<file path="src/rtl/fifo_burst_reader_if.sv">
// Handshake bundle for fifo_burst_reader: burst control, FIFO read port and downstream stream.
// The master view belongs to the reader; the slave view to whatever drives it.
interface fifo_burst_reader_if #(
   parameter int unsigned DataWidth = 8,
   parameter int unsigned MaxBurst  = 16
);
   localparam int unsigned LenW = $clog2(MaxBurst + 1);

   logic                 start_i;
   logic [LenW-1:0]      len_i;
   logic                 busy_o;
   logic                 done_o;
   logic [LenW-1:0]      count_o;
   logic                 fifo_rvalid_i;
   logic                 fifo_rready_o;
   logic [DataWidth-1:0] fifo_data_i;
   logic                 m_valid_o;
   logic                 m_ready_i;
   logic [DataWidth-1:0] m_data_o;
   logic                 m_last_o;

   modport master (
      input  start_i, len_i, fifo_rvalid_i, fifo_data_i, m_ready_i,
      output busy_o, done_o, count_o, fifo_rready_o, m_valid_o, m_data_o, m_last_o
   );

   modport slave (
      output start_i, len_i, fifo_rvalid_i, fifo_data_i, m_ready_i,
      input  busy_o, done_o, count_o, fifo_rready_o, m_valid_o, m_data_o, m_last_o
   );
endinterface

</file>
<file path="src/rtl/fifo_burst_reader.sv">
// Pops a burst of up to MaxBurst words from a FIFO read port and forwards them
// through a one-deep output register with last-word marking and a done pulse.
module fifo_burst_reader #(
   parameter int unsigned DataWidth = 8,
   parameter int unsigned MaxBurst  = 16
) (
   input  logic                clk_i,
   input  logic                reset_i,
   fifo_burst_reader_if.master bus
);
   localparam int unsigned LenW = $clog2(MaxBurst + 1);

   typedef enum logic [1:0] {IDLE, RUN, DONE} state_t;

   state_t               state;
   logic [LenW-1:0]      len_q;
   logic [LenW-1:0]      fetched_q;
   logic [LenW-1:0]      count_q;
   logic                 m_valid_q;
   logic                 m_last_q;
   logic [DataWidth-1:0] m_data_q;
   logic                 rready;
   logic                 pop;
   logic                 accept;

   // Gated by reset so no pop can be requested while the burst is being abandoned.
   always_comb begin
      rready = !reset_i && (state == RUN) && (fetched_q < len_q) &&
               (!m_valid_q || bus.m_ready_i);
      pop    = rready && bus.fifo_rvalid_i;
      accept = m_valid_q && bus.m_ready_i;
   end

   always_ff @(posedge clk_i) begin
      if (reset_i) begin
         state     <= IDLE;
         len_q     <= '0;
         fetched_q <= '0;
         count_q   <= '0;
         m_valid_q <= 1'b0;
         m_last_q  <= 1'b0;
         m_data_q  <= '0;
      end else begin
         unique case (state)
            IDLE: begin
               if (bus.start_i) begin
                  count_q   <= '0;
                  fetched_q <= '0;
                  if (bus.len_i == '0) begin
                     state <= DONE;
                  end else begin
                     len_q <= (bus.len_i > LenW'(MaxBurst)) ? LenW'(MaxBurst) : bus.len_i;
                     state <= RUN;
                  end
               end
            end
            RUN: begin
               if (accept) begin
                  count_q   <= count_q + LenW'(1);
                  m_valid_q <= 1'b0;
                  m_last_q  <= 1'b0;
                  if (m_last_q) state <= DONE;
               end
               // A pop in the same cycle as an accept reloads the output register.
               if (pop) begin
                  fetched_q <= fetched_q + LenW'(1);
                  m_valid_q <= 1'b1;
                  m_data_q  <= bus.fifo_data_i;
                  m_last_q  <= (fetched_q + LenW'(1) == len_q);
               end
            end
            DONE: state <= IDLE;
            default: state <= IDLE;
         endcase
      end
   end

   assign bus.busy_o        = (state != IDLE);
   assign bus.done_o        = (state == DONE);
   assign bus.count_o       = count_q;
   assign bus.fifo_rready_o = rready;
   assign bus.m_valid_o     = m_valid_q;
   assign bus.m_data_o      = m_data_q;
   assign bus.m_last_o      = m_last_q;
endmodule
</file>
<file path="src/flat_wrapper.sv">
// flat-port wrapper written by rule: the top's interface ports become plain ports
module fifo_burst_reader_flat 
#(
   parameter int unsigned DataWidth = 8,
   parameter int unsigned MaxBurst  = 16
)
  (clk_i, reset_i, bus_start_i, bus_len_i, bus_fifo_rvalid_i, bus_fifo_data_i, bus_m_ready_i, bus_busy_o, bus_done_o, bus_count_o, bus_fifo_rready_o, bus_m_valid_o, bus_m_data_o, bus_m_last_o);
  fifo_burst_reader_if #(.DataWidth(DataWidth), .MaxBurst(MaxBurst)) bus_i ();
  input  logic clk_i;
  input  logic reset_i;
  input wire logic [$bits(bus_i.start_i)-1:0] bus_start_i;
  input wire logic [$bits(bus_i.len_i)-1:0] bus_len_i;
  input wire logic [$bits(bus_i.fifo_rvalid_i)-1:0] bus_fifo_rvalid_i;
  input wire logic [$bits(bus_i.fifo_data_i)-1:0] bus_fifo_data_i;
  input wire logic [$bits(bus_i.m_ready_i)-1:0] bus_m_ready_i;
  output wire logic [$bits(bus_i.busy_o)-1:0] bus_busy_o;
  output wire logic [$bits(bus_i.done_o)-1:0] bus_done_o;
  output wire logic [$bits(bus_i.count_o)-1:0] bus_count_o;
  output wire logic [$bits(bus_i.fifo_rready_o)-1:0] bus_fifo_rready_o;
  output wire logic [$bits(bus_i.m_valid_o)-1:0] bus_m_valid_o;
  output wire logic [$bits(bus_i.m_data_o)-1:0] bus_m_data_o;
  output wire logic [$bits(bus_i.m_last_o)-1:0] bus_m_last_o;
  assign bus_i.start_i = bus_start_i;
  assign bus_i.len_i = bus_len_i;
  assign bus_i.fifo_rvalid_i = bus_fifo_rvalid_i;
  assign bus_i.fifo_data_i = bus_fifo_data_i;
  assign bus_i.m_ready_i = bus_m_ready_i;
  assign bus_busy_o = bus_i.busy_o;
  assign bus_done_o = bus_i.done_o;
  assign bus_count_o = bus_i.count_o;
  assign bus_fifo_rready_o = bus_i.fifo_rready_o;
  assign bus_m_valid_o = bus_i.m_valid_o;
  assign bus_m_data_o = bus_i.m_data_o;
  assign bus_m_last_o = bus_i.m_last_o;
  fifo_burst_reader #(.DataWidth(DataWidth), .MaxBurst(MaxBurst)) u_core (.clk_i(clk_i), .reset_i(reset_i), .bus(bus_i));
endmodule
</file>
<file path="config.mk">
export PLATFORM = ihp-sg13g2
export DESIGN_NAME = fifo_burst_reader_flat
export DESIGN_NICKNAME = d
export VERILOG_FILES = /design/src/rtl/fifo_burst_reader_if.sv /design/src/rtl/fifo_burst_reader.sv /design/src/flat_wrapper.sv
export SDC_FILE = /design/constraint.sdc
export NUM_CORES = 1
export LEC_CHECK = 0
export BUFFER_PORTS_ARGS = -buffer_cell sg13g2_buf_4
export CAP_MARGIN = 40
export CORE_MARGIN = 25
export CORE_UTILIZATION = 55
export DETAILED_ROUTE_END_ITERATION = 8
export PLACE_DENSITY = 0.81
export SYNTH_ARGS = -nofsm -noshare
export SYNTH_HDL_FRONTEND = slang
export SYNTH_SLANG_ARGS = --single-unit
</file>
<file path="constraint.sdc">
create_clock -name clk_i -period 1.6 [get_ports clk_i]
set_input_delay 0.32 -clock clk_i [delete_from_list [all_inputs] [get_ports clk_i]]
set_output_delay 0.32 -clock clk_i [all_outputs]
set_load 0.02 [all_outputs]
</file>
==> flow_metrics.tcl, run 1 <==
set metrics [dict create \
    outcome "completed" \
    total_power_mw 1.32 \
    path_class "reg -> reg" \
    cp_slowest_cell "dfrbpq_1" \
    synth.top_cell.area_share_pct 47.1 \
    cp.required_ns 1.67 \
    hpwl_um 4540 \
    fin_nets 273 \
    cpPeakStageDelay_ns 0.27 \
    die_area_mm2 0.0148 \
    die_y_um 121 \
    wl_metal4_um 187 \
    leakagePower_nw 96.3 \
    hp-class "in -> reg" \
    drt-initial-drc-count 124 \
    fmax_mhz 710 \
    fillers 228 \
    tightest_slew_ns 0.315 \
    hold_start "reset_i" \
    period_needed_ns 1.41 \
    cts_sinks 27 \
    postCtsSetupRepairBufs 0 \
    holdWs_ns 0.281 \
    metal3_length_um 2500 \
    num_antenna_cells 0 \
    core_area_mm2 0.00480 \
    area_growth_pct 27.5 \
    remaining_drc_errors 0 \
    worstPathCellList "nand2b_1, nor3_2, nand3_1, nor2_1, buf_1, nand2_1, a21oi_1" \
    synthTopCellsByArea "dfrbpq_1, a21oi_1, o21ai_1" \
    grt.overflow.total 0 \
    vias 1491 \
    setup_violations 0 \
    power_density_mw_per_mm2 369 \
    die_w_um 121 \
    yosysTopAreaCell "dfrbpq_1" \
    cts_buffer_depth 2 \
    synth_ff_type "dfrbpq_1" \
    setup_tns_ns 0 \
    antenna_found_initial 0 \
    rsz0062_at_grt "false" \
    peakVddDrop_mv 3.22 \
    gp_congestion 0.527 \
    antenna_left 0 \
    maxCapViolCount 0 \
    synth_cell_type_count 27 \
    crit_fanout 8 \
    cp-start-kind "register" \
    track_usage_pct 5.60 \
    yosysSeqAreaShare_pct 47.1 \
    drv_fanout 0 \
    placed_area_mm2 0.00349 \
    avgRoutedWirePerCell_um 22.5 \
    syn_area_per_cell_um2 15.1 \
    max_slew_margin_pct 87.4 \
    first_pass_iters 4 \
    drive_gt1_share_pct 16.5 \
    clkLatencyLatePin_ns 0.19 \
    grt_max_degree 9 \
    hold_viol_final 0 \
    arrival_ns 1.48 \
    tapCellCount 0 \
    grt_pass1_wl_um 8950 \
    tritoncts "done" \
    finalCritPeriodShare_pct 88.0 \
    ys_ff_latch 27 \
    crit_path_start "u_core.state[0]" \
    yosysMostFrequentCell "dfrbpq_1" \
    grt_pass1_vias 1459 \
    cp-end-kind "register" \
    wirelength_um 5730 \
    io_buffer_count 35 \
    vias_per_cell 5.87 \
    syn_inst 186 \
    cts-root-buf "buf_4" \
    io_pins 36 \
    path_clk_slew_ns 0.05 \
    syn_area_mm2 0.00281 \
    final_max_slew_viol_count 0 \
    cts_inserted_buffers 5 \
    worstReg2RegStart "u_core.state[0]" \
    fin_area_mm2 0.00358 \
    htreeDepth 2 \
    start_util_pct 58.5 \
    wl_metal2_um 3040 \
    yosys-top-cells-count "dfrbpq_1, a21oi_1, o21ai_1, nor2_1, nand2_1" \
    skew_ns 0.00473 \
    rows 18 \
    yosys_warnings 1 \
]
[placed cells by master (no fill, tap or decap), types with 2 or more instances in the layout]
cell type   n
a21o_1      2
a21oi_1    22
a221oi_1    2
a22oi_1     2
and2_1      3
and3_1      3
buf_1       9
buf_4      40
dfrbpq_1   27
inv_1       6
nand2_1    17
nand2b_1    9
nand3_1     8
nand3b_1    8
nor2_1     18
nor2b_1     9
nor3_1      5
nor3_2      2
o21ai_1    22
or2_1       2
or4_1       2
tiehi      27
xnor2_1     3
xor2_1      4
[flip-flops by register name, indices dropped and copies added (netlist names)]
name	cells
u_core.state	2
u_core.bus.m_last_o	1
u_core.fetched_q	5
u_core.len_q	5
u_core.bus.m_data_o	8
u_core.bus.count_o	5
u_core.bus.m_valid_o	1
[timing repair]
action                                  CTS  global route
gates resized for setup                   0             1
hold buffers                              0             0
endpoints found under the setup margin    0             1
[power by group]
part,total [mW],switching [mW],internal (mW)
registers,0.933,0.00924,0.924
logic,0.127,0.0715,0.0553
clock network,0.260,0.142,0.118
total,1.32,0.223,1.10
[cells by family after synthesis]
group	Yosys count	synth area share, %
flip-flops	27	47.1
other	1	0.258
AND/OR/NAND/NOR	88	28.4
buffers and inverters	13	3.68
AO/OA/AOI/OAI	50	16.9
XOR/XNOR	7	3.62
[worst paths after layout]
kind / to / slack, ns / cells past startpoint
min: u_core.fetched_q[2] / 0.28 / 2
max reg2reg: u_core.bus.m_data_o[3] / 0.19 / 7
min reg2reg: u_core.bus.m_data_o[3] / 0.32 / 2
max: u_core.bus.m_data_o[3] / 0.19 / 7
[worst max-delay path: cells and delay by family (launching register included)]
kind                   cells  cell delay, ns
AND/OR/NAND/NOR            5            0.76
buffers and inverters      1            0.19
AO/OA/AOI/OAI              1            0.07
flip-flops                 1            0.27
[layout make-up]
cell class	count	area, um2	area share, %
inverter	5	27.2	0.760
sequential	27	1320	36.9
timing repair buffer	44	573	16.0
clock buffer	5	72.6	2.03
clock inverter	1	5.44	0.152
tie	27	196	5.47
multi-input combinational	145	1380	38.6
[stage by stage]
stage	cells	utilization, %	setup slack [ns]
4_1_cts	254	74.4	0.113
3_5_place_dp	248	72.8	0.240
6_report	254	74.6	0.192
2_1_floorplan	212	-	0.407
3_3_place_gp	248	72.8	0.338
5_1_grt	254	74.6	0.0623
[metal layers]
metal,global-route usage [%],part of all wire [%],vias to the layer above
Metal5,0,0,-
Metal4,0,3.3,0
Metal3,8.53,44,29
Metal2,14.5,53,684
Metal1,-,-,778
Power figures use the tool's default switching activity.
==> inputs of run 2 (changes only) <==
==> constraint.sdc (replaced) <==
create_clock -name clk_i -period 1.3 [get_ports clk_i]
set_input_delay 0.26 -clock clk_i [delete_from_list [all_inputs] [get_ports clk_i]]
set_output_delay 0.26 -clock clk_i [all_outputs]
set_load 0.02 [all_outputs]
==> run 2 against run 1 <==
- global-route usage up 0.11 points
- critical path depth down 2
- total power up 24%
- combinational power up 31%
- flip-flop and latch count unchanged
- largest cell class unchanged
- worst setup slack worse by 0.15 ns
- routed wire length up 3.4%
- critical path type is now reg -> out
- highest routed layer unchanged
- sequential share of layout area down 0.63 points
==> flow_metrics.tcl, run 2 (synthesized netlist as in run 1, its figures left out) <==
set metrics [dict create \
    fin_nets 279 \
    cp.required_ns 1.04 \
    clkLatencyLatePin_ns 0.19 \
    start_util_pct 58.5 \
    drive_gt1_share_pct 21.9 \
    num_antenna_cells 0 \
    core_area_mm2 0.00480 \
    max_slew_margin_pct 87.1 \
    final_cell_mix "buf_4, tiehi, a21oi_1, o21ai_1, dfrbpq_1" \
    rr_worst_depth 7 \
    reg2reg_slack_ns 0.07 \
    avgRoutedWirePerCell_um 22.8 \
    htreeDepth 2 \
    skew_ns 0.00316 \
    whs_endpoint "u_core.bus.count_o[0]" \
    hold_start "reset_i" \
    track_usage_pct 5.70 \
    remaining_drc_errors 0 \
    cts-root-buf "buf_4" \
    use_metal4_pct 0.131 \
    gp_congestion 0.523 \
    metal3_usage_pct 8.11 \
    hpwl_um 4780 \
    final_max_slew_viol_count 0 \
    fillers 202 \
    final_common_cell "buf_4" \
    antenna_left 0 \
    outcome "completed" \
    drt-initial-drc-count 163 \
    path_clk_slew_ns 0.05 \
    total_power_mw 1.63 \
    power_density_mw_per_mm2 445 \
    tapCellCount 0 \
    wl_metal2_um 3210 \
    arrival_ns 1.00 \
    busiest_layer "Metal2" \
    leakagePower_nw 97.3 \
    hold_viol_final 0 \
    drv_fanout 0 \
    grt_max_degree 9 \
    vias_per_cell 5.78 \
    crit_fanout 4 \
    reg2reg_to "u_core.fetched_q[2]" \
    vias 1503 \
    metal3_length_um 2340 \
    switching_power_mw 0.275 \
    io_buffer_count 35 \
    die_w_um 121 \
    tightest_slew_ns 0.323 \
    cts_hold_buf 0 \
    io_pins 36 \
    power_switching_share_pct 16.9 \
    area_growth_pct 30.7 \
    cp-start-kind "register" \
    p_seq_share_pct 70.4 \
    cts_buffer_depth 2 \
    path_class "reg -> out" \
    pwr-share-comb_pct 10.2 \
    cts_sinks 27 \
    placed_area_mm2 0.00352 \
    instances_no_fill 260 \
    grt_pass1_vias 1476 \
    rows 18 \
    whs_path_depth 2 \
    antenna_found_initial 0 \
    maxCapViolCount 0 \
    clkPwrFrac_pct 19.4 \
    peakVddDrop_mv 5.65 \
    die_y_um 121 \
    first_pass_iters 4 \
    die_area_mm2 0.0148 \
    grt_pass1_wl_um 9330 \
    hp-class "in -> reg" \
    largest_reg_flops 8 \
    pre_cts_ws_ns 0.0454 \
    metal2_usage_pct 15.5 \
    cp-end-kind "output port" \
    cts_inserted_buffers 5 \
    tritoncts "done" \
    worstReg2RegStart "u_core.len_q[1]" \
    utilization_pct 76.5 \
    wl_metal4_um 371 \
    fmax_mhz 794 \
    finalCritPeriodShare_pct 96.8 \
    dpl.cell_count 251 \
    grt.overflow.total 0 \
    period_needed_ns 1.26 \
    internal-power_mw 1.36 \
    setup_ws_ns 0.0411 \
    setup_violations 0 \
    fin_area_mm2 0.00367 \
    wirelength_um 5920 \
]
[run 2: critical path, stage by stage (launching register included)]
cell and delay (ns):
dfrbpq_1 0.23, nand2b_2 0.16, a21oi_1 0.14, nand2_1 0.11, nor2_2 0.07, buf_4 0.11
[run 2: cell type report]
type | count | area [um2] | area share [%]
multi-input combinational | 145 | 1400 | 38.2
inverter | 5 | 27.2 | 0.741
sequential | 27 | 1330 | 36.3
clock buffer | 5 | 72.6 | 1.98
tie | 27 | 196 | 5.34
timing repair buffer | 50 | 635 | 17.3
clock inverter | 1 | 5.44 | 0.148
[run 2: layer usage]
metal,share of wire (%),vias to the layer above
Metal4,6.3,0
Metal2,54,647
Metal1,-,788
Metal3,39,68
Metal5,0,-
[run 2: worst max path at each step]
stage	startpoint	to	slack (ns)	cells after the start
6_report	u_core.fetched_q[4]	bus_fifo_rready_o	0.04	5
5_1_grt	u_core.fetched_q[4]	bus_fifo_rready_o	-0.04	5
4_1_cts	u_core.fetched_q[0]	bus_fifo_rready_o	0.003	5
3_5_place_dp	u_core.state[0]	u_core.bus.m_data_o[6]	0.05	7
3_3_place_gp	u_core.state[0]	u_core.bus.m_data_o[4]	0.11	7
2_1_floorplan	u_core.fetched_q[0]	u_core.fetched_q[2]	0.15	7
[run 2: power by group through the flow]
stage                     clock network (mW)  logic, mW  registers [mW]
after detailed placement                   0      0.156            1.16
after global placement                     0      0.152            1.16
final                                  0.316      0.167            1.15
after floorplan                            0     0.0881            1.16
after CTS                              0.326      0.159            1.15
after global routing                   0.349      0.185            1.15
[run 2: stage by stage]
stage / hold WS (ns) / TNS [ns]
2_1_floorplan: 0.280 / 0
3_3_place_gp: 0.300 / 0
3_5_place_dp: 0.303 / 0
4_1_cts: 0.219 / 0
5_1_grt: 0.218 / -0.0757
6_report: 0.223 / 0
[run 2: repair_timing]
item / in CTS / in global routing
gates resized for setup: 3 / 12
hold endpoints to repair: 0 / 0
pin swaps: 0 / 4
endpoints found under the setup margin: 1 / 14
setup buffers: 0 / 3
==> inputs of run 3 (changes only) <==
--- a/config.mk
+++ b/config.mk
@@ -7,6 +7,7 @@
 export LEC_CHECK = 0
 export BUFFER_PORTS_ARGS = -buffer_cell sg13g2_buf_4
 export CAP_MARGIN = 40
+export CORE_ASPECT_RATIO = 1.25
 export CORE_MARGIN = 25
 export CORE_UTILIZATION = 55
 export DETAILED_ROUTE_END_ITERATION = 8
==> run 3 against run 2 <==
- via count rose by 1.3%
- first-iteration DRC count fell by 46%
- register-to-register slack improved by 0.02 ns
==> flow_metrics.tcl, run 3 (synthesized netlist as in run 1, its figures left out) <==
set metrics [dict create \
    outcome "completed" \
    fin_nets 286 \
    switching_power_mw 0.276 \
    cpPeakStageDelay_ns 0.20 \
    total_power_mw 1.64 \
    final_cell_mix "buf_4, tiehi, o21ai_1" \
    antenna_left 0 \
    cts-root-buf "buf_4" \
    first_pass_iters 4 \
    largest_reg_flops 8 \
    internal-power_mw 1.36 \
    cp-start-kind "register" \
    worstReg2RegStart "u_core.fetched_q[0]" \
    start_util_pct 58.6 \
    path_class "reg -> out" \
    core_area_mm2 0.00479 \
    hpwl_um 4900 \
    leakagePower_nw 88.4 \
    placed_area_mm2 0.00355 \
    drt-initial-drc-count 88 \
    wl_metal2_um 3460 \
    rr_worst_depth 8 \
    avgRoutedWirePerCell_um 22.1 \
    grt_pass1_wl_um 9730 \
    max_slew_margin_pct 92.6 \
    setup_ws_ns 0.0709 \
    antenna_found_initial 0 \
    reg2reg_to "u_core.fetched_q[2]" \
    final_common_cell "buf_4" \
    reg2reg_slack_ns 0.09 \
    track_usage_pct 5.97 \
    wl_metal4_um 202 \
    die_y_um 130 \
    htreeDepth 2 \
    clkLatencyLatePin_ns 0.20 \
    io_buffer_count 35 \
    cp_top_family "simple AND/OR/NAND/NOR gates" \
    die_area_mm2 0.0148 \
    hp-class "in -> reg" \
    pwr-share-comb_pct 10.2 \
    power_density_mw_per_mm2 442 \
    grt.overflow.total 0 \
    grt_pass1_vias 1523 \
    arrival_ns 0.97 \
    tritoncts "done" \
    wirelength_um 5900 \
    tightest_slew_ns 0.185 \
    fmax_mhz 814 \
    hold_viol_final 0 \
    skew_ns 0.00324 \
    setup_tns_ns 0 \
    tapCellCount 0 \
    io_pins 36 \
    area_growth_pct 31.9 \
    vias 1523 \
    die_w_um 114 \
    power_switching_share_pct 16.9 \
    period_needed_ns 1.23 \
    drive_gt1_share_pct 20.2 \
    path_clk_slew_ns 0.05 \
    cts_inserted_buffers 5 \
    metal3_length_um 2240 \
    rows 20 \
    setup_violations 0 \
    fillers 229 \
    pre_cts_ws_ns 0.0531 \
    vias_per_cell 5.70 \
    maxCapViolCount 0 \
    endpoint "bus_fifo_rready_o" \
    clkPwrFrac_pct 19.4 \
    p_seq_share_pct 70.4 \
    crit_fanout 4 \
    worstPathCellList "nand2b_1, a221oi_1, nor3_2, nor2_1, buf_4" \
    path_buf_inv 1 \
    whs_path_depth 2 \
    peakVddDrop_mv 4.62 \
    cp-end-kind "output port" \
    crit_path_start "u_core.fetched_q[0]" \
    cp_num_cells 5 \
    cp_slowest_cell "dfrbpq_2" \
    final_max_slew_viol_count 0 \
    gp_congestion 0.506 \
    cp.required_ns 1.04 \
    cts_hold_buf 0 \
    remaining_drc_errors 0 \
    num_antenna_cells 0 \
    fin_area_mm2 0.00371 \
    finalCritPeriodShare_pct 94.5 \
    cts_sinks 27 \
    drv_fanout 0 \
    cts_buffer_depth 2 \
    grt_max_degree 9 \
]
## run 3: changes by cell type in the layout (fill, tap and decap cells not counted), moves of 2 or more
cell    before  now
buf_1       11   20
buf_4       42   40
nor2_1      16   18
nor2_2       2    0
## run 3: cell type report
class	instances	area (um2)	area share, %
clock buffers	5	72.6	1.96
clock inverters	1	5.44	0.147
inverters	5	27.2	0.735
multi-input cells	145	1400	37.7
flip-flops and latches	27	1340	36.0
tie cells	27	196	5.29
repair buffers	57	671	18.1
## run 3: timing repair
action | CTS | global route
gates cloned | 0 | 0
pin swaps | 0 | 6
setup endpoints to repair | 1 | 13
setup buffers | 0 | 6
resized for setup | 1 | 12
hold endpoints to repair | 0 | 0
## run 3: through the flow
stage	std cells	hold WS (ns)	utilization, %
2_1_floorplan	212	0.280	-
3_3_place_gp	255	0.302	74.0
3_5_place_dp	255	0.310	74.0
4_1_cts	261	0.210	75.8
5_1_grt	267	0.201	77.3
6_report	267	0.222	77.3
## run 3: per-layer routing
layer,track usage [%],vias to the layer above,part of all wire [%]
Metal5,0,-,0
Metal4,0.123,0,3.4
Metal3,8.43,44,38
Metal2,16.0,681,59
Metal1,-,798,-
## run 3: power by group through the flow
stage	Combinational [mW]	Sequential [mW]	Clock [mW]
after floorplan	0.0881	1.16	0
after CTS	0.160	1.15	0.329
after global placement	0.152	1.16	0
after global routing	0.185	1.15	0.363
after detailed placement	0.157	1.16	0
final	0.167	1.15	0.318
## run 3: worst min path at each step
stage | start | end
2_1_floorplan | u_core.state[1] | u_core.state[1]
4_1_cts | reset_i | u_core.state[1]
3_5_place_dp | u_core.bus.m_data_o[0] | u_core.bus.m_data_o[0]
3_3_place_gp | u_core.bus.m_data_o[1] | u_core.bus.m_data_o[1]
5_1_grt | reset_i | u_core.state[1]
6_report | reset_i | u_core.state[1]
## run 3: worst reg2reg max path, delay by kind of cell, from the launching register on
family                 cells  stage delay, ns
flip-flops                 1            0.20
buffers and inverters      2            0.21
AND/OR/NAND/NOR            1            0.09
AO/OA/AOI/OAI              5            0.60
